## config.mk

```make
export PLATFORM = ihp-sg13g2
export DESIGN_NAME = dmi_sba_loader
export DESIGN_NICKNAME = d
export VERILOG_FILES = /design/src/rtl/dmi_sba_loader.sv
export SDC_FILE = /design/constraint.sdc
export NUM_CORES = 1
export LEC_CHECK = 0
export CORE_MARGIN = 20
export CORE_UTILIZATION = 40
export DETAILED_ROUTE_END_ITERATION = 16
export DONT_BUFFER_PORTS = 1
export PLACE_DENSITY = 0.7
export SLEW_MARGIN = 5
export SYNTH_ARGS = -nofsm -noshare
export SYNTH_HDL_FRONTEND = slang
export SYNTH_SLANG_ARGS = --single-unit
```

## constraint.sdc

```tcl
create_clock -name clk_i -period 1.68 [get_ports clk_i]
set_input_delay 0.252 -clock clk_i [delete_from_list [all_inputs] [get_ports clk_i]]
set_output_delay 0.252 -clock clk_i [all_outputs]
set_load 0.005 [all_outputs]
```

## src/rtl/dmi_sba_loader.sv

```systemverilog
// Streams word writes into target memory through the RISC-V debug System Bus
// Access registers over DMI, skipping SBAddress0 writes when addresses are contiguous.
module dmi_sba_loader #(
   parameter int PollInterval = 128,
   parameter int PollTimeout  = 1024
) (
   input  logic        clk_i,
   input  logic        rst_ni,
   input  logic        wr_valid_i,
   output logic        wr_ready_o,
   input  logic [31:0] wr_addr_i,
   input  logic [31:0] wr_data_i,
   input  logic        flush_i,
   output logic        flush_done_o,
   output logic        err_o,
   input  logic        err_clr_i,
   output logic        dmi_req_valid_o,
   input  logic        dmi_req_ready_i,
   output logic [6:0]  dmi_req_addr_o,
   output logic [1:0]  dmi_req_op_o,
   output logic [31:0] dmi_req_data_o,
   input  logic        dmi_resp_valid_i,
   output logic        dmi_resp_ready_o,
   input  logic [31:0] dmi_resp_data_i,
   input  logic [1:0]  dmi_resp_resp_i
);

   localparam logic [6:0]  AddrSbcs    = 7'h38;
   localparam logic [6:0]  AddrSbAddr0 = 7'h39;
   localparam logic [6:0]  AddrSbData0 = 7'h3C;
   localparam logic [1:0]  OpRead      = 2'd1;
   localparam logic [1:0]  OpWrite     = 2'd2;
   localparam logic [31:0] SbcsCfg     = 32'h0005_0000;

   typedef enum logic [2:0] {IDLE, CFG, ADDR, DATA, POLL, ERR} state_e;

   state_e      state;
   logic        ready_en;
   logic        cfg_done;
   logic        flushing;
   logic [31:0] exp_addr;
   logic [31:0] cap_addr;
   logic [31:0] cap_data;
   logic [31:0] word_cnt;
   logic [31:0] poll_cnt;
   logic        resp_fire;
   logic        sbcs_fault;
   logic        sbcs_busy;
   logic        unused_resp;

   assign resp_fire   = dmi_resp_ready_o && dmi_resp_valid_i;
   assign sbcs_fault  = dmi_resp_data_i[22] || (dmi_resp_data_i[14:12] != 3'd0);
   assign sbcs_busy   = dmi_resp_data_i[21];
   assign unused_resp = ^{dmi_resp_data_i[31:23], dmi_resp_data_i[20:15], dmi_resp_data_i[11:0]};

   // ready_en keeps wr_ready_o low until the first clock after reset release
   assign wr_ready_o = ready_en && (state == IDLE) && !err_o && !flush_i;

   // Every transaction state launches its request on entry, then waits for the response
   always_ff @(posedge clk_i or negedge rst_ni) begin
      if (!rst_ni) begin
         state            <= IDLE;
         ready_en         <= 1'b0;
         cfg_done         <= 1'b0;
         flushing         <= 1'b0;
         exp_addr         <= '0;
         cap_addr         <= '0;
         cap_data         <= '0;
         word_cnt         <= '0;
         poll_cnt         <= '0;
         flush_done_o     <= 1'b0;
         err_o            <= 1'b0;
         dmi_req_valid_o  <= 1'b0;
         dmi_req_addr_o   <= '0;
         dmi_req_op_o     <= '0;
         dmi_req_data_o   <= '0;
         dmi_resp_ready_o <= 1'b0;
      end else begin
         ready_en     <= 1'b1;
         flush_done_o <= 1'b0;
         if (dmi_req_valid_o && dmi_req_ready_i) begin
            dmi_req_valid_o  <= 1'b0;
            dmi_resp_ready_o <= 1'b1;
         end
         if (resp_fire) begin
            dmi_resp_ready_o <= 1'b0;
         end

         if (resp_fire && (dmi_resp_resp_i != 2'd0)) begin
            state <= ERR;
            err_o <= 1'b1;
         end else begin
            unique case (state)
               IDLE: begin
                  if (ready_en && flush_i) begin
                     flushing        <= 1'b1;
                     poll_cnt        <= '0;
                     state           <= POLL;
                     dmi_req_valid_o <= 1'b1;
                     dmi_req_addr_o  <= AddrSbcs;
                     dmi_req_op_o    <= OpRead;
                     dmi_req_data_o  <= '0;
                  end else if (wr_valid_i && wr_ready_o) begin
                     cap_addr        <= wr_addr_i;
                     cap_data        <= wr_data_i;
                     dmi_req_valid_o <= 1'b1;
                     dmi_req_op_o    <= OpWrite;
                     if (!cfg_done) begin
                        state          <= CFG;
                        dmi_req_addr_o <= AddrSbcs;
                        dmi_req_data_o <= SbcsCfg;
                     end else if (wr_addr_i == exp_addr) begin
                        state          <= DATA;
                        dmi_req_addr_o <= AddrSbData0;
                        dmi_req_data_o <= wr_data_i;
                     end else begin
                        state          <= ADDR;
                        dmi_req_addr_o <= AddrSbAddr0;
                        dmi_req_data_o <= wr_addr_i;
                     end
                  end
               end
               CFG: begin
                  if (resp_fire) begin
                     cfg_done        <= 1'b1;
                     state           <= ADDR;
                     dmi_req_valid_o <= 1'b1;
                     dmi_req_addr_o  <= AddrSbAddr0;
                     dmi_req_op_o    <= OpWrite;
                     dmi_req_data_o  <= cap_addr;
                  end
               end
               ADDR: begin
                  if (resp_fire) begin
                     state           <= DATA;
                     dmi_req_valid_o <= 1'b1;
                     dmi_req_addr_o  <= AddrSbData0;
                     dmi_req_op_o    <= OpWrite;
                     dmi_req_data_o  <= cap_data;
                  end
               end
               DATA: begin
                  if (resp_fire) begin
                     exp_addr <= cap_addr + 32'd4;
                     if (word_cnt + 32'd1 == 32'(PollInterval)) begin
                        word_cnt        <= '0;
                        flushing        <= 1'b0;
                        poll_cnt        <= '0;
                        state           <= POLL;
                        dmi_req_valid_o <= 1'b1;
                        dmi_req_addr_o  <= AddrSbcs;
                        dmi_req_op_o    <= OpRead;
                        dmi_req_data_o  <= '0;
                     end else begin
                        word_cnt <= word_cnt + 32'd1;
                        state    <= IDLE;
                     end
                  end
               end
               POLL: begin
                  if (resp_fire) begin
                     if (sbcs_fault) begin
                        state <= ERR;
                        err_o <= 1'b1;
                     end else if (sbcs_busy) begin
                        if (poll_cnt + 32'd1 == 32'(PollTimeout)) begin
                           state <= ERR;
                           err_o <= 1'b1;
                        end else begin
                           poll_cnt        <= poll_cnt + 32'd1;
                           dmi_req_valid_o <= 1'b1;
                        end
                     end else begin
                        if (flushing) begin
                           flush_done_o <= 1'b1;
                           word_cnt     <= '0;
                        end
                        flushing <= 1'b0;
                        state    <= IDLE;
                     end
                  end
               end
               ERR: begin
                  if (err_clr_i) begin
                     err_o    <= 1'b0;
                     cfg_done <= 1'b0;
                     word_cnt <= '0;
                     flushing <= 1'b0;
                     state    <= IDLE;
                  end
               end
               default: state <= IDLE;
            endcase
         end
      end
   end

endmodule

```

Yosys cells after proc, flatten, opt, wreduce, memory -nomap -nowiden
Cells that the tools add are included.
Widths: inputs -> output; s select.
{"block": "word_totals", "regBits": 211, "in_bits": 105, "output_inout_bits": 46, "elab_cells": 174}
{"block": "classes", "addsub": 3, "eq_ne": 31, "mux": 89, "bitwise_logic": 2, "reduce_logical": 33}
{"op": "$mux 32", "n": 20}
{"op": "$pmux 32 s3", "n": 2}
{"op": "$pmux 32 s4", "n": 1}
{"op": "$add 32x1->32 const B", "n": 2}
{"op": "$mux 3", "n": 14}
{"op": "$mux 7", "n": 6}
{"op": "$mux 1", "n": 33}
{"op": "$add 32x3->32 const B", "n": 1}
{"op": "$eq 32x11->1 const B", "n": 1}
{"op": "$eq 32x32->1", "n": 1}
{"op": "$eq 32x8->1 const B", "n": 1}
{"op": "$pmux 7 s4", "n": 1}
{"op": "$ne 2x2->1 const B", "n": 11}
{"op": "$pmux 3 s6", "n": 1}
{"op": "$reduce_and 9->1", "n": 2}
{"op": "$ne 3x3->1 const B", "n": 5}
{"op": "$reduce_bool 3->1", "n": 5}
{"op": "$reduce_and 7->1", "n": 2}
{"op": "$mux 2", "n": 6}
{"op": "$logic_and 1x1->1", "n": 8}
{"op": "$ne 4x4->1 const B", "n": 2}
{"op": "$pmux 1 s4", "n": 2}
{"op": "$reduce_and 4->1", "n": 2}
{"op": "$reduce_and 8->1", "n": 1}
{"op": "other kinds (19)", "n": 28}

Depth between registers and ports, before layout
Gate-level depths: netlist of the first run.
{"block": "depth", "word_depth": 9, "mapped_depth": 12, "ltp_nobuf": 7}

Worst setup path before layout of the first run
Ideal clock, no wire load.
{"block": "synth_path", "path_type": "reg-to-reg", "from": "register word_cnt[8]", "to": "register poll_cnt[28]", "setup_ps": 122, "arrival_time_ps": 1596, "required_time_ps": 1558, "setup_slack_ps": -39, "path_stages_with_launch": 12, "path_buffers": 4, "synth_period_minus_slack_ps": 1719, "cell_sequence": "dfrbpq_1 -> buf_8 -> nand4_1 -> buf_4 -> or4_1 -> buf_4 -> or4_1 -> a221oi_1 -> nor2_2 -> nor3_2 -> buf_8 -> o21ai_1"}
{"block": "synth_via", "elab_chain_cells": 4}
{"element": "start, declared", "line": "44", "rtl": "logic [31:0] word_cnt;"}
{"element": "start signal, assigned", "line": "155", "rtl": "word_cnt <= word_cnt + 32'd1;"}
{"element": "$add 32x1->32", "line": "145", "rtl": "if (word_cnt + 32'd1 == 32'(PollInterval)) begin"}
{"element": "$eq 32x8->1", "line": "145"}
{"element": "$ne 2x2->1 (no line)"}
{"element": "$reduce_and 9->1 (no line)"}
{"element": "end signal, assigned", "line": "170", "rtl": "poll_cnt <= poll_cnt + 32'd1;"}
{"element": "end, declared", "line": "45", "rtl": "logic [31:0] poll_cnt;"}
Every way passes these cells.
A chain may end at the register's enable or synchronous reset.

Worst setup path in the final report of the first run
{"block": "layout_path", "from": "register word_cnt[10]", "to": "register dmi_req_op_o[1]"}
{"block": "layout_via", "elab_chain_cells": 4}
{"element": "$add 32x1->32", "line": "145"}
{"element": "$eq 32x8->1", "line": "145"}
{"element": "$ne 2x2->1 (no line)"}
{"element": "$reduce_and 6->1 (no line)"}
{"element": "end signal, assigned", "line": "129", "rtl": "dmi_req_op_o <= OpWrite;"}
{"element": "end signal, assigned", "line": "138", "rtl": "dmi_req_op_o <= OpWrite;"}
{"element": "end signal, assigned", "line": "152", "rtl": "dmi_req_op_o <= OpRead;"}
{"element": "end, declared", "line": "20", "rtl": "output logic [1:0] dmi_req_op_o,"}
Every way passes these cells.

==> impl_metrics.tcl, run 1 <==
set metrics [dict create \
    dp_hpwl_mm 32.0 \
    synth_top_area_share 0.484 \
    drcViolationCount 0 \
    whs_path_depth 2 \
    gp_congestion 0.503 \
    final_nets 1476 \
    hp-start "wr_addr_i[5]" \
    cp_max_fo 5 \
    drtIter0Drc 497 \
    grt_usage 0.0754 \
    top_usage_layer "Metal2" \
    grt_overflow 0 \
    finalHoldViolCount 0 \
    fp.dieArea_sq_um 72200 \
    yosysSeqAreaShare 0.484 \
    r2r-start "word_cnt[10]" \
    dominantRegCellSynth "dfrbpq_1" \
    reg2reg_to "dmi_req_op_o[1]" \
    first_pass_iters 5 \
    grt_use_metal3 0.123 \
    cellLeakagePower_uw 1.86 \
    ant_nets 0 \
    wl_mm 42.3 \
    cts_tree "built" \
    synth_common_cells "207 x dfrbpq_1, 156 x o21ai_1, 121 x nand2_1" \
    post-route-period-util 1.01 \
    r2r_cells 8 \
    row_count 59 \
    pre_cts_slack_ns -0.0909 \
    drv_fanout 0 \
    power.density_nw_per_um2 757 \
    cpMostUsedCell "or4_1" \
    cp_slowest_cell "or4_1" \
    cts-root-buf "buf_8" \
    max-slew-margin-rel 0.857 \
    cts.htree.levels 2 \
    ys_types 35 \
    required_ns 1.87 \
    crit_type "reg -> reg" \
    taps 0 \
    hold_path.class "in -> reg" \
    r2r_slack_ns -0.02 \
    max_stage_delay_ns 0.26 \
    min_to "cap_addr[5]" \
    via_per_inst 6.77 \
    fin_setup_tns_ns -0.0202 \
    start_util 0.411 \
    portBuffers 0 \
    first_global_vias 9378 \
    die_w_microns 269 \
    cts_buffers 31 \
    synth-seq-cells 207 \
    status "complete, but fails checks" \
    vias 9286 \
    vdd_ir_drop_max_mv 9.84 \
    routedWlPerCell_microns 30.8 \
    cp-start-kind "flip-flop" \
    cp_data_arrival_time_ns 1.89 \
    yosysWarningCount 1 \
    maxCapViolations 0 \
    violations "setup timing" \
    die_h_microns 269 \
    grt_max_degree 208 \
    drive_gt1_frac 0.108 \
    grt_pass1_wl_mm 65.5 \
    worst_slack_ns -0.0202 \
    synth_area_per_cell_sq_um 16.8 \
    rsz0062_at_grt "true" \
    cp_cell_sequence "nand4_1, or4_1, or4_1, a221oi_1, o21ai_1, buf_4, nor4_2, a21o_1" \
    power_uw 17900 \
    fmax_mhz 588 \
    antenna_found_initial 0 \
    ios 151 \
    synth_area_leaders "dfrbpq_1 48%, mux2_1 8.2%, o21ai_1 6.8%, nand2_1 4.2%, xor2_1 3.3%" \
    end_kind "flip-flop" \
    metal4_usage 0 \
    insertion_delay_ns 0.30 \
    core_area_sq_um 51000 \
    synth.most_common_cell "dfrbpq_1" \
    skew_ns 0.00810 \
    min_period_ns 1.70 \
    area_growth_pct 12.9 \
    clockBufferDepth 3 \
    grt_use_metal2 0.185 \
    worst_pin_slew_ns 0.359 \
    clock_sinks 207 \
    holdWs_ns 0.0501 \
    yosys.area.top_type "dfrbpq_1" \
    synth_area_sq_um 20900 \
    slew_viol_final 0 \
    n_antenna_cell 0 \
    path_clk_slew_ns 0.03 \
    setup_viol 1 \
    netlist_instances 1245 \
]
## state kept, by name, summed over array words and instances, names as in the netlist, 2 cells and up
signal	count
cap_addr	32
exp_addr	32
word_cnt	32
dmi_req_addr_o	3
dmi_req_data_o	32
state	3
dmi_req_op_o	2
cap_data	32
poll_cnt	32
## what timing repair did
| item | CTS | global route |
|---|---|---|
| pin swaps | 6 | 15 |
| endpoints found under the hold margin | 1 | 0 |
| setup buffers | 3 | 11 |
| hold buffers | 1 | 0 |
| gates resized for setup | 7 | 24 |
| setup endpoints to repair | 34 | 133 |
## cell type report
class / instances / area (sq um)
Clock buffer: 33 / 1390
Clock inverter: 1 / 5.44
Fill cell: 2936 / 27300
Inverter: 51 / 278
Multi-Input combinational cell: 867 / 9470
Sequential cell: 207 / 10100
Tie cell: 3 / 21.8
Timing Repair Buffer: 210 / 2330
## critical path: cells and delay by family (launching register included)
kind,cells,cell delay (ns)
AO/OA/AOI/OAI,3,0.46
AND/OR/NAND/NOR,4,0.83
buffers and inverters,1,0.12
flip-flops,1,0.18
## kinds of logic (layout without fill, tap and decap cells)
logic type	count (synthesis)	after routing	share of synthesized area
buffers and inverters	169	295	0.0667
muxes	95	95	0.0823
other	2	3	0.000693
AOI/OAI and AO/OA	282	282	0.138
xor gates and xnor gates	61	61	0.0423
and+or+nand+nor	429	429	0.185
DFF	207	207	0.484
## through the flow
step	area, sq um	utilization	instances
finish	23600	0.464	1372
global route	23600	0.464	1372
CTS	23300	0.458	1361
detailed placement	21900	0.429	1323
global placement	21900	0.429	1323
floorplan	20900	-	1246
## layer usage
| metal | wire, microns | vias to the layer above |
|---|---|---|
| Metal1 | - | 4761 |
| Metal2 | 22300 | 4331 |
| Metal3 | 19100 | 188 |
| Metal4 | 851 | 6 |
| Metal5 | 47 | - |
## cell usage in the layout, fill, tap and decap left out, types with 6 or more instances in the layout
master	n
a21oi_2	11
a21oi_1	43
xor2_1	48
buf_8	31
nand4_1	32
nor3_1	19
nand3b_1	6
buf_2	35
mux2_1	95
nand2_1	121
inv_1	52
nor2_1	67
xnor2_1	13
nor4_1	19
a21o_1	11
and3_1	11
buf_16	33
buf_1	127
a221oi_1	36
nand2b_1	17
dfrbpq_1	205
or3_1	7
and4_1	8
nor4_2	9
buf_4	16
o21ai_1	156
a22oi_1	25
nand3_1	35
and2_1	54
## where the power goes
group          internal, uW  switching [uW]
clock                  2630            1450
combinational          2020            2240
sequential             8800             768
## worst max path at each step
stage / startpoint / to / depth (start not counted)
finish: word_cnt[10] / dmi_req_op_o[1] / 8
global route: word_cnt[2] / dmi_req_op_o[1] / 9
CTS: word_cnt[10] / dmi_req_op_o[1] / 8
detailed placement: wr_addr_i[5] / dmi_req_data_o[26] / 10
global placement: wr_addr_i[5] / dmi_req_data_o[28] / 10
floorplan: word_cnt[8] / poll_cnt[28] / 11
Power figures use the tool's default switching activity.
==> run 2, diff against run 1 <==
- RECOVER_POWER: unset -> 100
==> run 2 against run 1 <==
  * The run still ends with setup timing unresolved
  * Clock-buffer cell count stayed put
  * Cell count stayed put
  * Clock skew is 0.0023 ns higher
  * Power is 0.18% lower
  * Non-clock buffer count stayed put
  * Sequential cell count stayed put
  * Hold slack hardly changed
  * Register-to-register slack better by 0.02 ns
  * Critical path depth is 1 higher
  * Worst setup slack better by 0.015 ns
  * Sequential share of layout area is 0.23 points higher
  * Sequential power hardly changed
  * Critical path type unchanged
==> impl_metrics.tcl, run 2 (synthesis gave the netlist of run 1 again) <==
set metrics [dict create \
    status "complete, but fails checks" \
    violations "setup timing" \
    core_area_sq_um 51000 \
    first_pass_iters 5 \
    area_growth_pct 12.3 \
    routedWlPerCell_microns 30.9 \
    post-route-period-util 1.00 \
    setup_viol 1 \
    pwr-share-clk 0.228 \
    holdWs_ns 0.0503 \
    path_clk_slew_ns 0.03 \
    clock_sinks 207 \
    slew_viol_final 0 \
    seq_area_sq_um 10100 \
    worstSetupEndpoint "dmi_req_op_o[1]" \
    final_nets 1476 \
    vias 9304 \
    max-slew-margin-rel 0.854 \
    cellLeakagePower_uw 1.87 \
    r2r-start "word_cnt[2]" \
    hp-start "wr_addr_i[5]" \
    grt_overflow 0 \
    startpoint "word_cnt[2]" \
    cp-start-kind "flip-flop" \
    skew_ns 0.0104 \
    multi_input_area_sq_um 9450 \
    comb_power_share 0.237 \
    cts_tree "built" \
    required_ns 1.87 \
    die_w_microns 269 \
    dp_hpwl_mm 32.0 \
    reg2reg_to "dmi_req_op_o[1]" \
    power_uw 17900 \
    sw_frac_of_total 0.248 \
    layout_commonest_cell "dfrbpq_1" \
    instances_no_fill 1372 \
    worst_slack_ns -0.00510 \
    cts_buffers 31 \
    pre_cts_slack_ns -0.0909 \
    drtIter0Drc 516 \
    internal_power_uw 13400 \
    row_count 59 \
    r2r_slack_ns -0.005 \
    drcViolationCount 0 \
    via_per_inst 6.78 \
    first_global_vias 9378 \
    seqPwrFrac 0.535 \
    start_util 0.411 \
    wl_mm 42.3 \
    grt_usage 0.0754 \
    fmax_mhz 593 \
    worst_pin_slew_ns 0.365 \
    power.density_nw_per_um2 760 \
    rsz0062_at_grt "true" \
    ant_nets 0 \
    cp_data_arrival_time_ns 1.87 \
    gp_congestion 0.503 \
    die_h_microns 269 \
    vdd_ir_drop_max_mv 9.59 \
    crit_type "reg -> reg" \
    min_period_ns 1.69 \
    p_switching_uw 4440 \
    taps 0 \
    fin_util 0.461 \
    cts.htree.levels 2 \
    cts-root-buf "buf_8" \
    end_kind "flip-flop" \
    drv_fanout 0 \
    antenna_found_initial 0 \
    grt_pass1_wl_mm 65.5 \
    hold_path.class "in -> reg" \
    wl_metal3_mm 19.2 \
    maxCapViolations 0 \
    grt_max_degree 208 \
    insertion_delay_ns 0.31 \
    cp_max_fo 5 \
    r2r_cells 9 \
    fp.dieArea_sq_um 72200 \
    drive_gt1_frac 0.101 \
    dp.cells 1323 \
    ios 151 \
    fillers 2948 \
    n_antenna_cell 0 \
    wl_metal4_microns 867 \
    portBuffers 0 \
    final_cell_mix "205 x dfrbpq_1, 156 x o21ai_1, 133 x buf_1, 121 x nand2_1, 95 x mux2_1" \
    finalHoldViolCount 0 \
    clockBufferDepth 3 \
    wl_metal2_mm 22.3 \
]
==> run 2: cell types whose count changed in the layout (fill, tap and decap cells not counted) <==
cell | before | now
buf_8 | 31 | 24
nor4_2 | 9 | 8
nor2_2 | 5 | 3
nor4_1 | 19 | 20
buf_4 | 16 | 17
buf_1 | 127 | 133
nor2_1 | 67 | 69
==> run 2: area by class of cell <==
type / count / share of cell area
Timing Repair Buffer: 210 / 0.0945
Multi-Input combinational cell: 867 / 0.402
Tie cell: 3 / 0.000926
Clock buffer: 33 / 0.0591
Inverter: 51 / 0.0118
Clock inverter: 1 / 0.000232
Sequential cell: 207 / 0.432
==> run 2: what timing repair did <==
item	CTS	global route
resized for setup	7	24
setup endpoints to repair	34	133
pin swaps	6	15
hold endpoints to repair	1	0
setup buffers	3	11
hold buffers	1	0
==> run 2: power groups by stage <==
stage	logic [uW]	registers, uW	clock network (uW)
5_1_grt	4660	9710	4270
3_5_place_dp	3990	9620	0
6_report	4230	9570	4070
2_1_floorplan	2850	9320	0
4_1_cts	4020	9580	4100
3_3_place_gp	3880	9590	0
==> run 2: how the worst min path moves through the flow <==
| stage | end | slack (ns) | cells past startpoint |
|---|---|---|---|
| 2_1_floorplan | exp_addr[5] | 0.27 | 2 |
| 3_3_place_gp | exp_addr[18] | 0.28 | 2 |
| 3_5_place_dp | exp_addr[2] | 0.28 | 2 |
| 4_1_cts | cap_addr[5] | 0.03 | 2 |
| 5_1_grt | cap_addr[5] | 0.02 | 2 |
| 6_report | cap_addr[5] | 0.05 | 2 |
==> run 2: worst max-delay path: stages (launching register included) <==
cell and delay, ns:
dfrbpq_1 0.19, nand3_1 0.10, buf_4 0.10, or4_1 0.21, or4_1 0.18, a221oi_1 0.22, o21ai_1 0.11, buf_4 0.12
nor4_2 0.22, a21o_1 0.12
==> run 2: per-layer routing <==
metal / track usage / part of all wire / up-vias
Metal4: 0 / 0.020 / 2
Metal3: 0.123 / 0.45 / 191
Metal1: - / - / 4762
Metal2: 0.185 / 0.53 / 4349
Metal5: 0 / 0.000071 / -
==> run 2: metrics by stage <==
stage	setup TNS (ns)	area, sq um
after floorplan	-0.00578	20900
after global placement	-0.359	21900
after detailed placement	-1.17	21900
after CTS	-0.0000659	23300
after global routing	-9.30	23500
final	-0.00510	23500
==> run 3, diff against run 2 <==
- PLACE_DENSITY: 0.7 -> unset
- SKIP_LAST_GASP: unset -> 1
==> run 3 against run 2 <==
  * The run now ends clean
  * Highest routed layer unchanged
  * Critical path type unchanged
  * Sequential power about the same
  * Global-route usage about the same
  * Wire length increased by 0.78%
==> impl_metrics.tcl, run 3 (synthesis gave the netlist of run 1 again) <==
set metrics [dict create \
    drtIter0Drc 440 \
    r2r_cells 10 \
    required_ns 1.86 \
    via_per_inst 6.64 \
    reg2reg_to "dmi_req_data_o[28]" \
    ant_nets 0 \
    cp_data_arrival_time_ns 1.86 \
    fillers 2922 \
    whs_path_depth 2 \
    maxCapViolations 0 \
    vdd_ir_drop_max_mv 8.24 \
    ios 151 \
    clock_sinks 207 \
    drv_fanout 0 \
    multi_input_area_sq_um 9520 \
    min_period_ns 1.67 \
    final_cell_mix "204 x dfrbpq_1, 160 x buf_1, 156 x o21ai_1, 103 x nand2_1, 95 x mux2_1" \
    hp-start "wr_addr_i[6]" \
    dp_hpwl_mm 32.0 \
    skew_ns 0.0160 \
    hold_path.class "in -> reg" \
    cts.htree.levels 2 \
    finalHoldViolCount 0 \
    r2r_slack_ns 0.005 \
    grt_overflow 0 \
    holdWs_ns 0.0448 \
    pre_cts_slack_ns -0.0773 \
    n_antenna_cell 0 \
    status "complete, no violations" \
    r2r-start "exp_addr[0]" \
    max-slew-margin-rel 0.866 \
    power_uw 18100 \
    grt_usage 0.0750 \
    first_global_vias 9268 \
    post-route-period-util 0.997 \
    row_count 59 \
    wl_metal3_mm 19.8 \
    seq_area_sq_um 10100 \
    cp-start-kind "flip-flop" \
    end_kind "flip-flop" \
    gp_congestion 0.501 \
    rsz0062_at_grt "true" \
    drive_gt1_frac 0.106 \
    cellLeakagePower_uw 1.85 \
    path_clk_slew_ns 0.03 \
    cts-root-buf "buf_8" \
    start_util 0.411 \
    grt_pass1_wl_mm 64.6 \
    insertion_delay_ns 0.31 \
    wl_metal2_mm 22.0 \
    portBuffers 0 \
    worst_pin_slew_ns 0.336 \
    wl_mm 42.7 \
    min_to "cap_addr[6]" \
    cts_tree "built" \
    cp_max_fo 8 \
    worst_slack_ns 0.00542 \
    core_area_sq_um 51000 \
    power.density_nw_per_um2 759 \
    layout_commonest_cell "dfrbpq_1" \
    vias 9213 \
    antenna_found_initial 0 \
    setup_viol 0 \
    cts_buffers 31 \
    die_w_microns 269 \
    grt_max_degree 208 \
    drcViolationCount 0 \
    routedWlPerCell_microns 30.8 \
    fp.dieArea_sq_um 72200 \
    die_h_microns 269 \
    slew_viol_final 0 \
    final_nets 1491 \
    fmax_mhz 597 \
    crit_type "reg -> reg" \
    first_pass_iters 5 \
    clockBufferDepth 3 \
    taps 0 \
    area_growth_pct 14.0 \
    wl_metal4_microns 896 \
]
[run 3: cell types whose count changed in the layout (fill, tap and decap cells not counted), sizes merged]
cell  delta
buf     +15
[run 3: worst max path at each step]
stage / start / endpoint / slack (ns) / cells past startpoint
after floorplan: word_cnt[8] / poll_cnt[28] / -0.003 / 11
after global placement: wr_addr_i[1] / dmi_req_data_o[31] / -0.05 / 9
after detailed placement: wr_addr_i[1] / dmi_req_data_o[31] / -0.08 / 9
after CTS: word_cnt[9] / dmi_req_data_o[14] / -0.001 / 9
after global routing: word_cnt[9] / poll_cnt[8] / -0.13 / 11
final: exp_addr[0] / dmi_req_data_o[28] / 0.005 / 10
[run 3: final cells by class]
| class | instances | area share |
|---|---|---|
| sequential | 207 | 0.425 |
| tie | 3 | 0.000912 |
| timing repair buffer | 225 | 0.105 |
| clock inverter | 1 | 0.000228 |
| clock buffer | 33 | 0.0581 |
| inverter | 51 | 0.0116 |
| multi-input combinational | 867 | 0.399 |
[run 3: worst max-delay path, stage by stage (launching register included)]
cell and delay [ns]:
dfrbpq_2 0.19, xor2_1 0.17, nor4_2 0.16, buf_2 0.12, nand4_1 0.11, nor2_2 0.16, buf_2 0.13, buf_8 0.09
mux2_1 0.16, a221oi_1 0.17, o21ai_1 0.10
[run 3: timing repair]
action,CTS,global route
setup buffers,1,21
hold endpoints to repair,1,0
hold buffers,1,0
gates resized for setup,4,73
endpoints found under the setup margin,10,90
pin swaps,4,45
cloned,0,0
[run 3: where the power goes]
group / internal, uW / total, uW / switching, uW
combinational: 2180 / 4430 / 2250
clock: 2630 / 4100 / 1480
sequential: 8800 / 9580 / 777
total: 13600 / 18100 / 4500
[run 3: per-layer routing]
metal   track usage  up-vias  share of wire
Metal5            0        -       0.000070
Metal4            0        2          0.021
Metal3        0.126      164           0.46
Metal2        0.179     4250           0.52
Metal1            -     4797              -
[run 3: per-stage QoR]
stage / area (sq um) / cells / util / TNS [ns]
after detailed placement: 21700 / 1330 / 0.426 / -0.893
final: 23900 / 1387 / 0.468 / 0
after global placement: 21700 / 1329 / 0.426 / -0.484
after CTS: 23100 / 1366 / 0.454 / -0.00110
after global routing: 23900 / 1387 / 0.468 / -7.05
after floorplan: 20900 / 1246 / - / -0.00578
